`src/rtl/decoder_3to8_seq_pkg.sv`:
```
// Shared definitions for the sequenced 3-to-8 decoder: FSM state encoding,
// the 8-bit hold/gap counter type and the one-hot decode used both by the
// RTL and by companion benches as a golden model.
package decoder_3to8_seq_pkg;

    typedef enum logic [1:0] {
        IDLE = 2'd0,
        HOLD = 2'd1,
        GAP  = 2'd2
    } state_t;

    typedef logic [7:0] cnt_t;

    localparam int CODE_W   = 3;
    localparam int ONEHOT_W = 8;

    // Binary code to one-hot: bit 'code' set, all others clear.
    function automatic logic [ONEHOT_W-1:0] onehot_dec(input logic [CODE_W-1:0] code);
        onehot_dec = 8'h01 << code;
    endfunction

endpackage

```
`src/rtl/decoder_3to8_seq_onehot_dec3.sv`:
```
// Purely combinational 3-to-8 one-hot decoder.
module onehot_dec3
    import decoder_3to8_seq_pkg::*;
(
    input  logic [2:0] code_i,
    output logic [7:0] onehot_o
);

    assign onehot_o = onehot_dec(code_i);

endmodule

```
`src/rtl/decoder_3to8_seq.sv`:
```
// Sequenced 3-to-8 decoder. An accepted code is presented one-hot on d for
// HOLD_CYCLES cycles, followed by GAP_CYCLES forced all-zero cycles. A normal
// hold completion is flagged by a one-cycle done pulse; dropping en during a
// hold aborts it silently and returns straight to IDLE.
module decoder_3to8_seq
    import decoder_3to8_seq_pkg::*;
#(
    parameter int HOLD_CYCLES = 4,   // 1..255
    parameter int GAP_CYCLES  = 1    // 0..255
) (
    input  logic       clk,
    input  logic       rst,
    input  logic       en,
    input  logic       in_valid,
    input  logic [2:0] in_code,
    output logic       in_ready,
    output logic [7:0] d,
    output logic       busy,
    output logic       done
);

    // Counter reload values; the exit test happens at zero, so a load of N-1
    // yields exactly N cycles in the state.
    localparam cnt_t HOLD_LOAD = cnt_t'(HOLD_CYCLES - 1);
    localparam cnt_t GAP_LOAD  = cnt_t'(GAP_CYCLES - 1);

    state_t     state_q, state_d;
    cnt_t       cnt_q,   cnt_d;
    logic [2:0] code_q,  code_d;
    logic [7:0] d_q,     d_d;
    logic       done_q,  done_d;
    logic [7:0] dec_out;
    logic       accept;

    // Handshake signals are decoded from state and en only.
    assign in_ready = (state_q == IDLE) && en;
    assign busy     = (state_q != IDLE);
    assign accept   = in_valid && in_ready;

    // The latched code only changes on a transfer; decoding the next-state
    // code lets d show the new code in the first cycle after acceptance.
    assign code_d = accept ? in_code : code_q;

    onehot_dec3 u_dec (
        .code_i   (code_d),
        .onehot_o (dec_out)
    );

    // d is non-zero only while the next state is HOLD.
    assign d_d = (state_d == HOLD) ? dec_out : 8'h00;

    // Next-state logic for the IDLE/HOLD/GAP sequencer and its counter.
    always_comb begin
        state_d = state_q;
        cnt_d   = cnt_q;
        done_d  = 1'b0;
        case (state_q)
            IDLE: begin
                if (accept) begin
                    state_d = HOLD;
                    cnt_d   = HOLD_LOAD;
                end
            end
            HOLD: begin
                if (!en) begin
                    // Abort: no done pulse, gap skipped.
                    state_d = IDLE;
                    cnt_d   = '0;
                end else if (cnt_q == '0) begin
                    done_d = 1'b1;
                    if (GAP_CYCLES > 0) begin
                        state_d = GAP;
                        cnt_d   = GAP_LOAD;
                    end else begin
                        state_d = IDLE;
                    end
                end else begin
                    cnt_d = cnt_q - 8'd1;
                end
            end
            GAP: begin
                // en is deliberately ignored here; the gap always completes.
                if (cnt_q == '0) begin
                    state_d = IDLE;
                end else begin
                    cnt_d = cnt_q - 8'd1;
                end
            end
            default: begin
                state_d = IDLE;
                cnt_d   = '0;
            end
        endcase
    end

    // State and output registers; reset overrides any transfer on the same edge.
    always_ff @(posedge clk) begin
        if (rst) begin
            state_q <= IDLE;
            cnt_q   <= '0;
            code_q  <= '0;
            d_q     <= 8'h00;
            done_q  <= 1'b0;
        end else begin
            state_q <= state_d;
            cnt_q   <= cnt_d;
            code_q  <= code_d;
            d_q     <= d_d;
            done_q  <= done_d;
        end
    end

    assign d    = d_q;
    assign done = done_q;

endmodule
```
`config.mk`:
```
export PLATFORM = ihp-sg13g2
export DESIGN_NAME = decoder_3to8_seq
export DESIGN_NICKNAME = d
export VERILOG_FILES = /design/src/rtl/decoder_3to8_seq_pkg.sv /design/src/rtl/decoder_3to8_seq_onehot_dec3.sv /design/src/rtl/decoder_3to8_seq.sv
export SDC_FILE = /design/constraint.sdc
export NUM_CORES = 1
export LEC_CHECK = 0
export BUFFER_PORTS_ARGS = -buffer_cell sg13g2_buf_2
export CAP_MARGIN = 10
export CORE_AREA = 18 18 81 84
export DETAILED_ROUTE_END_ITERATION = 7
export DIE_AREA = 0 0 99 102
export PLACE_DENSITY = 0.76
export SETUP_SLACK_MARGIN = 0.15
export SLEW_MARGIN = 10
export SYNTH_ARGS = -nofsm -noshare
export SYNTH_HDL_FRONTEND = slang
export SYNTH_SLANG_ARGS = --single-unit
export TNS_END_PERCENT = 1
```
`constraint.sdc`:
```
create_clock -name clk -period 1.75 [get_ports clk]
set_input_delay 0.2625 -clock clk [delete_from_list [all_inputs] [get_ports clk]]
set_output_delay 0.2625 -clock clk [all_outputs]
set_load 0.005 [all_outputs]
```
After elaboration in Yosys (flattened, before gate mapping)

Index checks and enable logic that the tools add are counted.

Add/subtract/negate cells: 1
Equality and inequality tests: 5
Shift operators: 1
Mux-type cells: 12
Bitwise operators: 3
Reductions and logical operators: 8

Operator list:

| cell                                                | number |
|---|---|
| two-way mux 8 bit                                   | 4 |
| case mux 8 bit (3 select lines)                     | 1 |
| zero test 8 bit                                     | 1 |
| two-way mux 2 bit                                   | 4 |
| << shifter 1 x 3 -> 8 bit, first input constant     | 1 |
| subtractor 8 x 1 -> 8 bit, second input constant    | 1 |
| case mux 2 bit (3 select lines)                     | 1 |
| equality test 2 x 1 -> 1 bit, second input constant | 2 |
| != test 2 bit, second input constant                | 2 |
| two-way mux 3 bit                                   | 1 |
| NOT 1 bit                                           | 3 |
| OR reduction 3 bit                                  | 1 |
| equality test 2 bit, second input constant          | 1 |
| logical AND 1 bit                                   | 2 |
| zero test 2 bit                                     | 1 |
| AND reduction 2 bit                                 | 1 |
| nonzero test 2 bit                                  | 1 |
| OR reduction 2 bit                                  | 1 |
| two-way mux 1 bit                                   | 1 |

Bits in registers: 22
Output and inout bits: 11
Word-level logic and storage cells: 35

Depth between registers and ports, before layout

Gate-level depths: netlist of run 1.

Depth in word-level cells: 8
Mapped depth: 6

Cells and area by module

Synthesis of run 1 repeated with hierarchy kept, for this count alone.

Cell total of the unflattened synthesis: 118
Area, all modules: 2015.7 um^2

Modules (own cells, without submodules):

| module           | instances | cells an instance | area an instance (um^2) |
|---|---|---|---|
| decoder_3to8_seq | 1         | 106               | 1908.7 |
| onehot_dec3      | 1         | 12                | 107.0 |

Worst setup path after synthesis of run 1

Ideal clock, no wire load.

Path kind: input to register
Start: in en
End: reg d_q[1], in the netlist d[1]
Arrival: 0.933 ns
Data required time: 1.628 ns
Slack: 0.695 ns
Stages: 6
Cells stage by stage: nand2b_1 nor3_2 buf_2 mux2_1 nand2b_2 nor2_1

Longest elaborated chain between the ends: 7

RTL lines:

| element                             | RTL line                | source |
|---|---|---|
| start: declaration                  | decoder_3to8_seq.sv:13  | `input logic en,` |
| logical AND 1 bit                   | decoder_3to8_seq.sv:36  | `assign in_ready = (state_q == IDLE) && en;` |
| logical AND 1 bit                   | decoder_3to8_seq.sv:38  | `assign accept = in_valid && in_ready;` |
| two-way mux 2 bit                   | decoder_3to8_seq.sv:59  | `if (accept) begin` |
| case mux 2 bit (3 select lines)     | decoder_3to8_seq.sv:57  | `case (state_q)` |
| equality test 2 x 1 -> 1 bit        | decoder_3to8_seq.sv:50  | `assign d_d = (state_d == HOLD) ? dec_out : 8'h00;` |
| NOT 1 bit (no source line)          | --                      |  |
| OR reduction 2 bit (no source line) | --                      |  |
| end signal: assignment              | decoder_3to8_seq.sv:102 | `d_q <= 8'h00;` |
| end signal: assignment              | decoder_3to8_seq.sv:108 | `d_q <= d_d;` |
| end: declaration                    | decoder_3to8_seq.sv:30  | `logic [7:0] d_q, d_d;` |

Several ways; a longest one is shown, not always the timed one.
A chain may end at the register's enable or synchronous reset.

Worst setup path in the final report of run 1

Start: reg cnt_q[0]
End: reg cnt_q[6]

Longest elaborated chain between the ends: 4

RTL lines:

| element                                                             | RTL line                | source |
|---|---|---|
| start: declaration                                                  | decoder_3to8_seq.sv:28  | `cnt_t cnt_q, cnt_d;` |
| start signal: assignment                                            | decoder_3to8_seq.sv:106 | `cnt_q <= cnt_d;` |
| subtractor 8 x 1 -> 8 bit / zero test 8 bit (equally long branches) | --                      |  |
| two-way mux 8 bit                                                   | decoder_3to8_seq.sv:69  | `end else if (cnt_q == '0) begin` |
| two-way mux 8 bit                                                   | decoder_3to8_seq.sv:65  | `if (!en) begin` |
| case mux 8 bit (3 select lines)                                     | decoder_3to8_seq.sv:57  |  |

Several ways; a longest one is shown, not always the timed one. The select of a mux whose other input is x is not followed.

==> impl_results.md, run 1 <==
* Synth top area share at 0.525
* Final Wtd Congestion at roughly 0.44
* Drt total wl at 3.13 mm
* CP max stage cell: nor4_2
* Startpoint Class: register
* Initial drt markers at 42
* Yosys warning count at 1
* Max Cap Viol at 0
* Initial antenna violation count at 0
* Clock Latency Late Sink at between 0.2 and 0.25 ns
* I/O pins at 18
* CP Class: reg -> reg
* DR vias at 897
* Seq pwr share at 0.694
* Share of cells above drive strength 1 at 0.212
* Layout Utilization at 0.598
* Starting density of the core at 0.512
* Top post-synthesis cells by count: 22 x dfrbpq_1, 15 x nor2_1, 9 x nand2_1
* Max-fanout violation count at 0
* Critical Path Most Common Cell: nor4_2
* Gr usage total at 0.0482
* Normalized max-slew margin at 0.894
* Row count at 17
* Core Region at 0.00401 mm²
* Worst path max stage delay at 0.29 ns
* Tapcells at 0
* Resize count post-CTS at 0
* Clock Skews at around 0.017 ns
* Worst Path Buf+Inv at 0
* LEAKAGE at 109 nW
* Drt via density at 5.44
* Wire per inst at between 15 and 20 µm
* CTS tree: done
* Wl on Metal2 at around 1.8 mm
* TritonRoute pass-1 iters at 4
* First-pass GRT wire length at 5.30 mm
* RSZ-0062 raised after global routing: false
* Post-DP HPWL at around 2.4 mm
* Critical path cell sequence: nor4_2 -> a21oi_2 -> nor4_2 -> nor2_1 -> a22oi_1
* Fillers at approximately 220
* Final hold vios at 0
* Pins Over Slew Limit at 0
* Kind of end point of the critical path: register
* Area grow syn2layout at 16.8%
* Setup TNS at 0 ns
* Area leader, netlist: dfrbpq_1
* Vias in the first global route at around 900
* GRT overflow at 0
* Postcts setup bufs at 0
* Fmax at slightly above 0.8 GHz
* Clock sinks at 22
* Largest net degree at the start of global routing at 9
* Clock share of power at 0.163
* DRT antenna net count at 0
* Die height at 102 µm
* Crit Path Max Fanout at 7
* Pwr per Cell Area at about 430 mW/mm²
* Worst Slack Setup Final at approximately 0.54 ns
* Comb power frac at 0.143
* Most used DFF post-synth: dfrbpq_1
* Slew of the pin with the lowest slew margin at approximately 0.27 ns
* DR top layer: Metal4
* Fin crit period at roughly 1.2 ns
* H-tree Lvls at 2
* Chip width at 99 µm
* ANT cells at 0
* Status: finished clean
* CTS buffer count at 5
* Arrival time at the worst endpoint at about 1.3 ns
* Setup WS pre-CTS at 0.565 ns
* Switching power at between 0.0002 and 0.00025 W
* Min-delay worst type: in -> reg
* Nets at 172
* Final setup fails at 0
* CTS Hold Bufs at 0
* Root Driver: buf_2
* Yosys reg bits at 22
* Switch share at 0.197
* VDD IR max at about 3.1 mV
* Ranking of synthesized cells by area: dfrbpq_1 53%, nor2_1 5.3%, nand2_1 3.2%
* Mean post-synth cell area at roughly 17 µm²
* Port buffer count at 17
* Netlist cell types at 29
* Metal4 WL at 42 µm
* Critical path's top delay family: simple AND/OR/NAND/NOR gates
* Register area share after synthesis at 0.525
* Final period util at 0.693
* Cell internal pwr at 0.000836 W
* Residual DRC count at 0
* Mapped Area at 0.00205 mm²
* Max clock buf depth at 2
* CP required at 1.82 ns
* Routed wl Metal3 at approximately 1.3 mm
* Syn Inst Count at 120
* Most frequent cell after synthesis: dfrbpq_1
* Die Area at approximately 0.01 mm²
* Clock transition at path regs at 0.08 ns
## cell families (layout without fill, tap and decap cells)
family | Yosys count | in the layout | synth area share
simple gates | 66 | 66 | 0.309
flops | 22 | 22 | 0.525
compound gates | 20 | 20 | 0.109
buf+inv | 9 | 33 | 0.0354
mux | 2 | 2 | 0.0177
other cells | 1 | 22 | 0.00354
## registers in the layout, indices dropped and copies added, names as in the netlist
signal,cells
code_q,3
done,1
state_q,2
d,8
cnt_q,8
## worst paths after layout
kind	startpoint	to	slack, ns	cells after the start
setup / recovery	cnt_q[0]	cnt_q[6]	0.54	5
hold / removal	rst	cnt_q[0]	0.20	2
setup reg to reg	cnt_q[0]	cnt_q[6]	0.54	5
hold reg to reg	cnt_q[7]	cnt_q[7]	0.30	2
## metal layers
layer   up-vias  GRT usage
Metal5        -          0
Metal4        0          0
Metal2      388      0.128
Metal1      493          -
Metal3       16     0.0706
## metrics by stage
| stage | power [W] | hold slack, ns | instances | cell area, µm² |
|---|---|---|---|---|
| finish | 0.00104 | 0.200 | 165 | 2400 |
| global route | 0.00109 | 0.175 | 165 | 2400 |
| CTS | 0.00105 | 0.192 | 165 | 2400 |
| detailed placement | 0.000885 | 0.284 | 158 | 2340 |
| global placement | 0.000882 | 0.284 | 158 | 2340 |
| floorplan | 0.000851 | 0.264 | 141 | 2200 |
## worst reg2reg max path, stage by stage, from the launching register on
cell	delay, ns
dfrbpq_1	0.26
nor4_2	0.29
a21oi_2	0.13
nor4_2	0.23
nor2_1	0.08
a22oi_1	0.09
## placed cells by master (no fill, tap or decap)
cell / netlist / layout
nand2_1: 9 / 9
dfrbpq_1: 22 / 22
nand3_1: 5 / 5
or2_1: 2 / 2
nor4_2: 3 / 3
and3_1: 1 / 1
nand2b_2: 1 / 1
mux2_1: 2 / 2
a21o_1: 2 / 2
nor2_1: 15 / 15
or2_2: 3 / 3
nor2b_1: 6 / 6
a21oi_1: 6 / 6
nand2b_1: 6 / 6
buf_1: 1 / 3
a21oi_2: 3 / 3
a22oi_1: 4 / 4
or4_2: 1 / 1
a221oi_1: 2 / 2
nand3b_1: 3 / 3
nor3_2: 1 / 1
o21ai_1: 3 / 3
nor3_1: 7 / 7
tiehi: 1 / 22
nand2_2: 1 / 1
inv_1: 6 / 8
buf_2: 1 / 22
and2_1: 2 / 2
## final cells by class
class / count / area, µm² / share of cell area
clock inverter: 2 / 10.9 / 0.00454
sequential: 22 / 1080 / 0.450
tie: 22 / 160 / 0.0666
timing repair buffer: 20 / 176 / 0.0734
multi-input combinational: 88 / 895 / 0.373
clock buffer: 5 / 45.4 / 0.0189
inverter: 6 / 32.7 / 0.0136
## power by group through the flow
stage	logic (W)	clock network, W	registers, W
floorplan	0.000118	0	0.000733
global placement	0.000147	0	0.000736
detailed placement	0.000148	0	0.000737
CTS	0.000149	0.000177	0.000722
global route	0.000165	0.000202	0.000723
finish	0.000149	0.000169	0.000723
(Power assumes the default switching activity.)
==> run 2: changes to the inputs <==
CORE_AREA = not set   (was 18 18 81 84)
CORE_UTILIZATION = 50   (was not set)
DIE_AREA = not set   (was 0 0 99 102)
clock period = 1 ns   (was 1.75 ns; I/O delays follow)
==> impl_results.md, run 2 (synthesized netlist as in run 1, its figures left out) <==
* Post-DP HPWL at 2.89 mm (was 2.45 mm)
* CP max stage cell: dfrbpq_1 (was nor4_2)
* ANT cells at 0 (unchanged)
* Comb power frac at 0.198 (was 0.143)
* Normalized max-slew margin at 0.917 (was 0.894)
* Slew of the pin with the lowest slew margin at 0.209 ns (was 0.267 ns)
* Clock transition at path regs at 0.06 ns (was 0.08 ns)
* Share of cells above drive strength 1 at 0.258 (was 0.212)
* Largest net degree at the start of global routing at 8 (was 9)
* LEAKAGE at 85.1 nW (was 109 nW)
* Critical Path Most Common Cell: nand2b_2 (was nor4_2)
* Setup WS pre-CTS at -0.0872 ns (was 0.565 ns)
* Max Cap Viol at 0 (unchanged)
* Die height at 99.1 µm (was 102 µm)
* Status: finished, violations left (was finished clean)
* Fin crit period at 1.09 ns (was 1.21 ns)
* Total power at 0.00194 W (was 0.00104 W)
* CP Class: reg -> reg (unchanged)
* Max-fanout violation count at 0 (unchanged)
* Residual DRC count at 0 (unchanged)
* Worst path max stage delay at 0.22 ns (was 0.29 ns)
* Clock Latency Late Sink at 0.20 ns (was 0.21 ns)
* First-pass GRT wire length at 6.51 mm (was 5.30 mm)
* Switching power at 0.000398 W (was 0.000206 W)
* Area grow syn2layout at 31.5% (was 16.8%)
* Clock sinks at 22 (unchanged)
* Drt total wl at 3.75 mm (was 3.13 mm)
* Final hold vios at 0 (unchanged)
* Final setup fails at 18 (was 0)
* Row count at 16 (was 17)
* Starting density of the core at 0.536 (was 0.512)
* Leading cell type in the layout, fill and taps excluded: buf_1
* Area of the multi-input gates at 914 µm² (was 895 µm²)
* Fmax at 0.919 GHz (was 0.824 GHz)
* Chip width at 99.1 µm (was 99 µm)
* Cell internal pwr at 0.00154 W (was 0.000836 W)
* Most frequent cells in the layout: 29 x buf_1, 27 x buf_2, 22 x tiehi (was 22 x buf_2, 22 x dfrbpq_1, 22 x tiehi)
* Nets at 205 (was 172)
* Initial antenna violation count at 0 (unchanged)
* Tapcells at 0 (unchanged)
* Crit Path Max Fanout at 5 (was 7)
* CTS tree: done (unchanged)
* DRT antenna net count at 0 (unchanged)
* Startpoint Class: register (unchanged)
* Final Wtd Congestion at 0.440 (was 0.436)
* Die Area at 0.00981 mm² (was 0.0101 mm²)
* GRT overflow at 0 (unchanged)
* RSZ-0062 raised after global routing: true (was false)
* Seq pwr share at 0.651 (was 0.694)
* TritonRoute pass-1 iters at 4 (unchanged)
* Critical path cell sequence: nand2b_2 -> nor3_2 -> buf_8 -> mux2_1 -> nand2b_2 -> nor2_1 (was nor4_2 -> a21oi_2 -> nor4_2 -> nor2_1 -> a22oi_1)
* Kind of end point of the critical path: register (unchanged)
* Root Driver: buf_2 (unchanged)
* H-tree Lvls at 2 (unchanged)
* Wire per inst at 19.0 µm (about the same)
* Pwr per Cell Area at 718 mW/mm² (was 435 mW/mm²)
* Port buffer count at 17 (unchanged)
* CTS Hold Bufs at 0 (unchanged)
* VDD IR max at 3.33 mV (was 3.13 mV)
* Worst Slack Setup Final at -0.0885 ns (was 0.537 ns)
* Pins Over Slew Limit at 0 (unchanged)
* Failing checks: negative setup slack
* Vias in the first global route at 1162 (was 910)
* Arrival time at the worst endpoint at 1.15 ns (was 1.29 ns)
* Min-delay worst type: in -> reg (unchanged)
* CP required at 1.06 ns (was 1.82 ns)
* Fillers at 186 (was 224)
* Max clock buf depth at 2 (unchanged)
* Storage cell area at 0.00109 mm² (was 0.00108 mm²)
* Initial drt markers at 64 (was 42)
* Final period util at 1.09 (was 0.693)
* Hold WS at 0.138 ns (was 0.200 ns)
* I/O pins at 18 (unchanged)
* Clock Skews at 0.0167 ns (was 0.0168 ns)
* Drt via density at 5.36 (was 5.44)
* Core Region at 0.00383 mm² (was 0.00401 mm²)
* DR vias at 1062 (was 897)
* CTS buffer count at 5 (unchanged)
* Clock share of power at 0.150 (was 0.163)
* Switch share at 0.206 (was 0.197)
* Layout Utilization at 0.704 (was 0.598)
* Gr usage total at 0.0612 (was 0.0482)
-- run 2: changes by cell type in the layout (fill, tap and decap cells not counted), moves of 5 or more --
cell / previous run / this run
buf_1: 3 / 29
buf_2: 22 / 27
dfrbpq_1: 22 / 17
dfrbpq_2: 0 / 5
-- run 2: area by class of cell --
class | count | share of cell area
Clock inverter | 2 | 0.00403
Clock buffer | 5 | 0.0168
Sequential cell | 22 | 0.403
Inverter | 6 | 0.0121
Tie cell | 22 | 0.0592
Timing Repair Buffer | 53 | 0.166
Multi-Input combinational cell | 88 | 0.339
-- run 2: routing by layer --
| layer | global-route usage | wire length [µm] | vias up | part of all wire |
|---|---|---|---|---|
| Metal1 | - | - | 562 | - |
| Metal2 | 0.148 | 1910 | 474 | 0.51 |
| Metal3 | 0.0958 | 1650 | 26 | 0.44 |
| Metal4 | 0.00816 | 192 | 0 | 0.051 |
| Metal5 | 0 | 0 | - | 0 |
-- run 2: critical path: cells and delay by family (launching register included) --
kind / cells / cell delay, ns
buf+inv: 1 / 0.11
simple gates: 4 / 0.47
flops: 1 / 0.22
mux: 1 / 0.17
-- run 2: through the flow --
step	area (µm²)	TNS, ns	instances
4_1_cts	2680	-0.936	198
2_1_floorplan	2200	-0.109	141
5_1_grt	2700	-2.73	198
3_5_place_dp	2550	-0.983	185
6_report	2700	-0.934	198
3_3_place_gp	2550	-0.251	185
-- run 2: what timing repair did --
action                                  4_1_cts  5_1_grt
pin swaps                                    11        5
endpoints found under the setup margin       23       24
gates resized for setup                       7        5
setup buffers                                 6        0
gates cloned                                  0        0
-- run 2: final timing paths --
check	end	from	cells after the start	slack [ns]
setup / recovery	d[1]	state_q[1]	6	-0.09
hold / removal	state_q[1]	rst	2	0.14
setup reg to reg	d[1]	state_q[1]	6	-0.09
hold reg to reg	cnt_q[2]	cnt_q[2]	2	0.35
-- run 2: power by group through the flow --
stage	Clock [W]	Sequential (W)	Combinational, W
after floorplan	0	0.00128	0.000206
after global placement	0	0.00128	0.000325
after detailed placement	0	0.00128	0.000336
after CTS	0.000303	0.00126	0.000372
after global routing	0.000346	0.00126	0.000430
final	0.000291	0.00126	0.000385
==> run 3: changes to the inputs <==
PLACE_DENSITY = 0.86   (was 0.76)
==> impl_results.md, run 3 (synthesized netlist as in run 1, its figures left out) <==
* Status: finished, violations left (unchanged)
* Failing checks: negative setup slack (unchanged)
* Final period util at 1.07 (was 1.09)
* Post-route insts no fill at 195 (was 198)
* CP Class: reg -> reg (unchanged)
* Final setup fails at 16 (was 18)
* Hold depth at 2 (unchanged)
* I/O pins at 18 (unchanged)
* Largest net degree at the start of global routing at 8 (unchanged)
* DRT antenna net count at 0 (unchanged)
* Switching power at 0.000402 W (was 0.000398 W)
* Core Region at 0.00383 mm² (unchanged)
* Starting density of the core at 0.536 (unchanged)
* Tapcells at 0 (unchanged)
* Pins Over Slew Limit at 0 (unchanged)
* Fin area at 0.00267 mm² (was 0.00270 mm²)
* GRT overflow at 0 (unchanged)
* Vias in the first global route at 1071 (was 1162)
* CTS Hold Bufs at 0 (unchanged)
* Drt total wl at 4.00 mm (was 3.75 mm)
* Row count at 16 (unchanged)
* Max-fanout violation count at 0 (unchanged)
* Worst Slack Setup Final at -0.0729 ns (was -0.0885 ns)
* Fmax at 0.932 GHz (was 0.919 GHz)
* Max Cap Viol at 0 (unchanged)
* Most frequent cells in the layout: 31 x buf_2, 24 x buf_1, 22 x tiehi (was 29 x buf_1, 27 x buf_2, 22 x tiehi)
* Final hold vios at 0 (unchanged)
* First-pass GRT wire length at 6.56 mm (was 6.51 mm)
* CP max stage cell: mux2_1 (was dfrbpq_1)
* Min-delay worst type: in -> reg (unchanged)
* Startpoint Class: register (unchanged)
* Root Driver: buf_2 (unchanged)
* Clock transition at path regs at 0.06 ns (about the same)
* Residual DRC count at 0 (unchanged)
* Fillers at 179 (was 186)
* Grt Metal2 use at 0.181 (was 0.148)
* Final Wtd Congestion at 0.451 (was 0.440)
* Fin crit period at 1.07 ns (was 1.09 ns)
* Reg2reg end: d[3] (was d[1])
* Worst setup path startpoint: state_q[1] (unchanged)
* VDD IR max at 5.92 mV (was 3.33 mV)
* Layout Utilization at 0.696 (was 0.704)
* Post-Place Cells at 185 (unchanged)
* Max clock buf depth at 2 (unchanged)
* ANT cells at 0 (unchanged)
* CTS buffer count at 5 (unchanged)
* RSZ-0062 raised after global routing: true (unchanged)
* Metal3 GRT Util at 0.0851 (was 0.0958)
* Chip width at 99.1 µm (unchanged)
* Share of cells above drive strength 1 at 0.277 (was 0.258)
* Critical path cell sequence: nand2b_2 -> nor3_2 -> mux2_1 -> nand2b_2 -> nor2_1 (was nand2b_2 -> nor3_2 -> buf_8 -> mux2_1 -> nand2b_2 -> nor2_1)
* Placed Area at 0.00254 mm² (was 0.00255 mm²)
* Slew of the pin with the lowest slew margin at 0.213 ns (was 0.209 ns)
* Arrival time at the worst endpoint at 1.14 ns (was 1.15 ns)
* Pwr per Cell Area at 722 mW/mm² (was 718 mW/mm²)
* DR vias at 1077 (was 1062)
* TritonRoute pass-1 iters at 4 (unchanged)
* Initial drt markers at 129 (was 64)
* Die Area at 0.00981 mm² (unchanged)
* Critical Path Most Common Cell: nand2b_2 (unchanged)
* Global routing usage on Metal4 at 0 (was 0.00816)
* Comb power frac at 0.194 (was 0.198)
* Clock Skews at 0.0166 ns (was 0.0167 ns)
* Leading cell type in the layout, fill and taps excluded: buf_2 (was buf_1)
* Initial antenna violation count at 0 (unchanged)
* Critical path capture point: d[3] (was d[1])
* Post-DP HPWL at 3.16 mm (was 2.89 mm)
* Seq pwr share at 0.655 (was 0.651)
* H-tree Lvls at 2 (unchanged)
* LEAKAGE at 87.9 nW (was 85.1 nW)
* Drt via density at 5.52 (was 5.36)
* Kind of end point of the critical path: register (unchanged)
* Nets at 202 (was 205)
* Die height at 99.1 µm (unchanged)
* Switch share at 0.209 (was 0.206)
* CP required at 1.07 ns (was 1.06 ns)
* Clock share of power at 0.151 (was 0.150)
* Clock sinks at 22 (unchanged)
* Worst path max stage delay at 0.22 ns (about the same)
* Clock Latency Late Sink at 0.21 ns (was 0.20 ns)
* Cell internal pwr at 0.00153 W (was 0.00154 W)
* Total power at 0.00193 W (was 0.00194 W)
* Wire per inst at 20.5 µm (was 19.0 µm)
* R2R Path Start: state_q[1] (unchanged)
* Crit Path Max Fanout at 5 (unchanged)
* Gr usage total at 0.0635 (was 0.0612)
* CTS tree: done (unchanged)
* Worst reg-to-reg path cell count at 5 (was 6)
* R2R Setup Slk at -0.07 ns (was -0.09 ns)
* Area grow syn2layout at 30.1% (was 31.5%)
* Normalized max-slew margin at 0.915 (was 0.917)
* Port buffer count at 17 (unchanged)
* Global route hottest layer: Metal2 (unchanged)
[run 3: layout make-up]
class                      count  area [µm²]  area share
clock inverter                 2        10.9     0.00408
sequential                    22        1090       0.407
multi-input combinational     88         925       0.347
clock buffer                   5        45.4      0.0170
timing repair buffer          50         410       0.154
inverter                       6        32.7      0.0122
tie                           22         160      0.0598
[run 3: critical path, delay by kind of cell, from the launching register on]
family           cells  cell delay (ns)
flip-flops           1             0.21
AND/OR/NAND/NOR      4             0.52
multiplexers         1             0.22
[run 3: through the flow]
stage	hold slack [ns]	setup WS (ns)	setup TNS [ns]
global route	0.123	-0.177	-1.99
detailed placement	0.279	-0.111	-1.06
CTS	0.129	-0.0743	-0.735
finish	0.138	-0.0729	-0.684
global placement	0.281	-0.0303	-0.248
floorplan	0.256	-0.0293	-0.109
[run 3: power by group through the flow]
stage / Combinational [W] / Sequential [W] / Clock (W)
after floorplan: 0.000206 / 0.00128 / 0
after global placement: 0.000320 / 0.00128 / 0
after detailed placement: 0.000344 / 0.00128 / 0
after CTS: 0.000361 / 0.00126 / 0.000302
after global routing: 0.000414 / 0.00126 / 0.000333
final: 0.000374 / 0.00126 / 0.000291
[run 3: timing repair]
action                     CTS  global route
resized for setup            8             6
setup endpoints to repair   24            24
setup buffers                2             1
pin swaps                    7             6
gates cloned                 0             0
[run 3: metal layers]
metal	vias to the layer above	wire, µm
Metal2	478	2140
Metal4	0	338
Metal5	-	0
Metal1	554	-
Metal3	45	1520
[run 3: worst min-delay path by stage]
stage                          start         end  slack [ns]
after CTS                        rst  state_q[1]        0.13
after floorplan           in_code[0]   code_q[0]        0.26
after detailed placement    cnt_q[7]    cnt_q[7]        0.28
after global routing             rst  state_q[1]        0.12
final                            rst  state_q[1]        0.14
after global placement      cnt_q[7]    cnt_q[7]        0.28
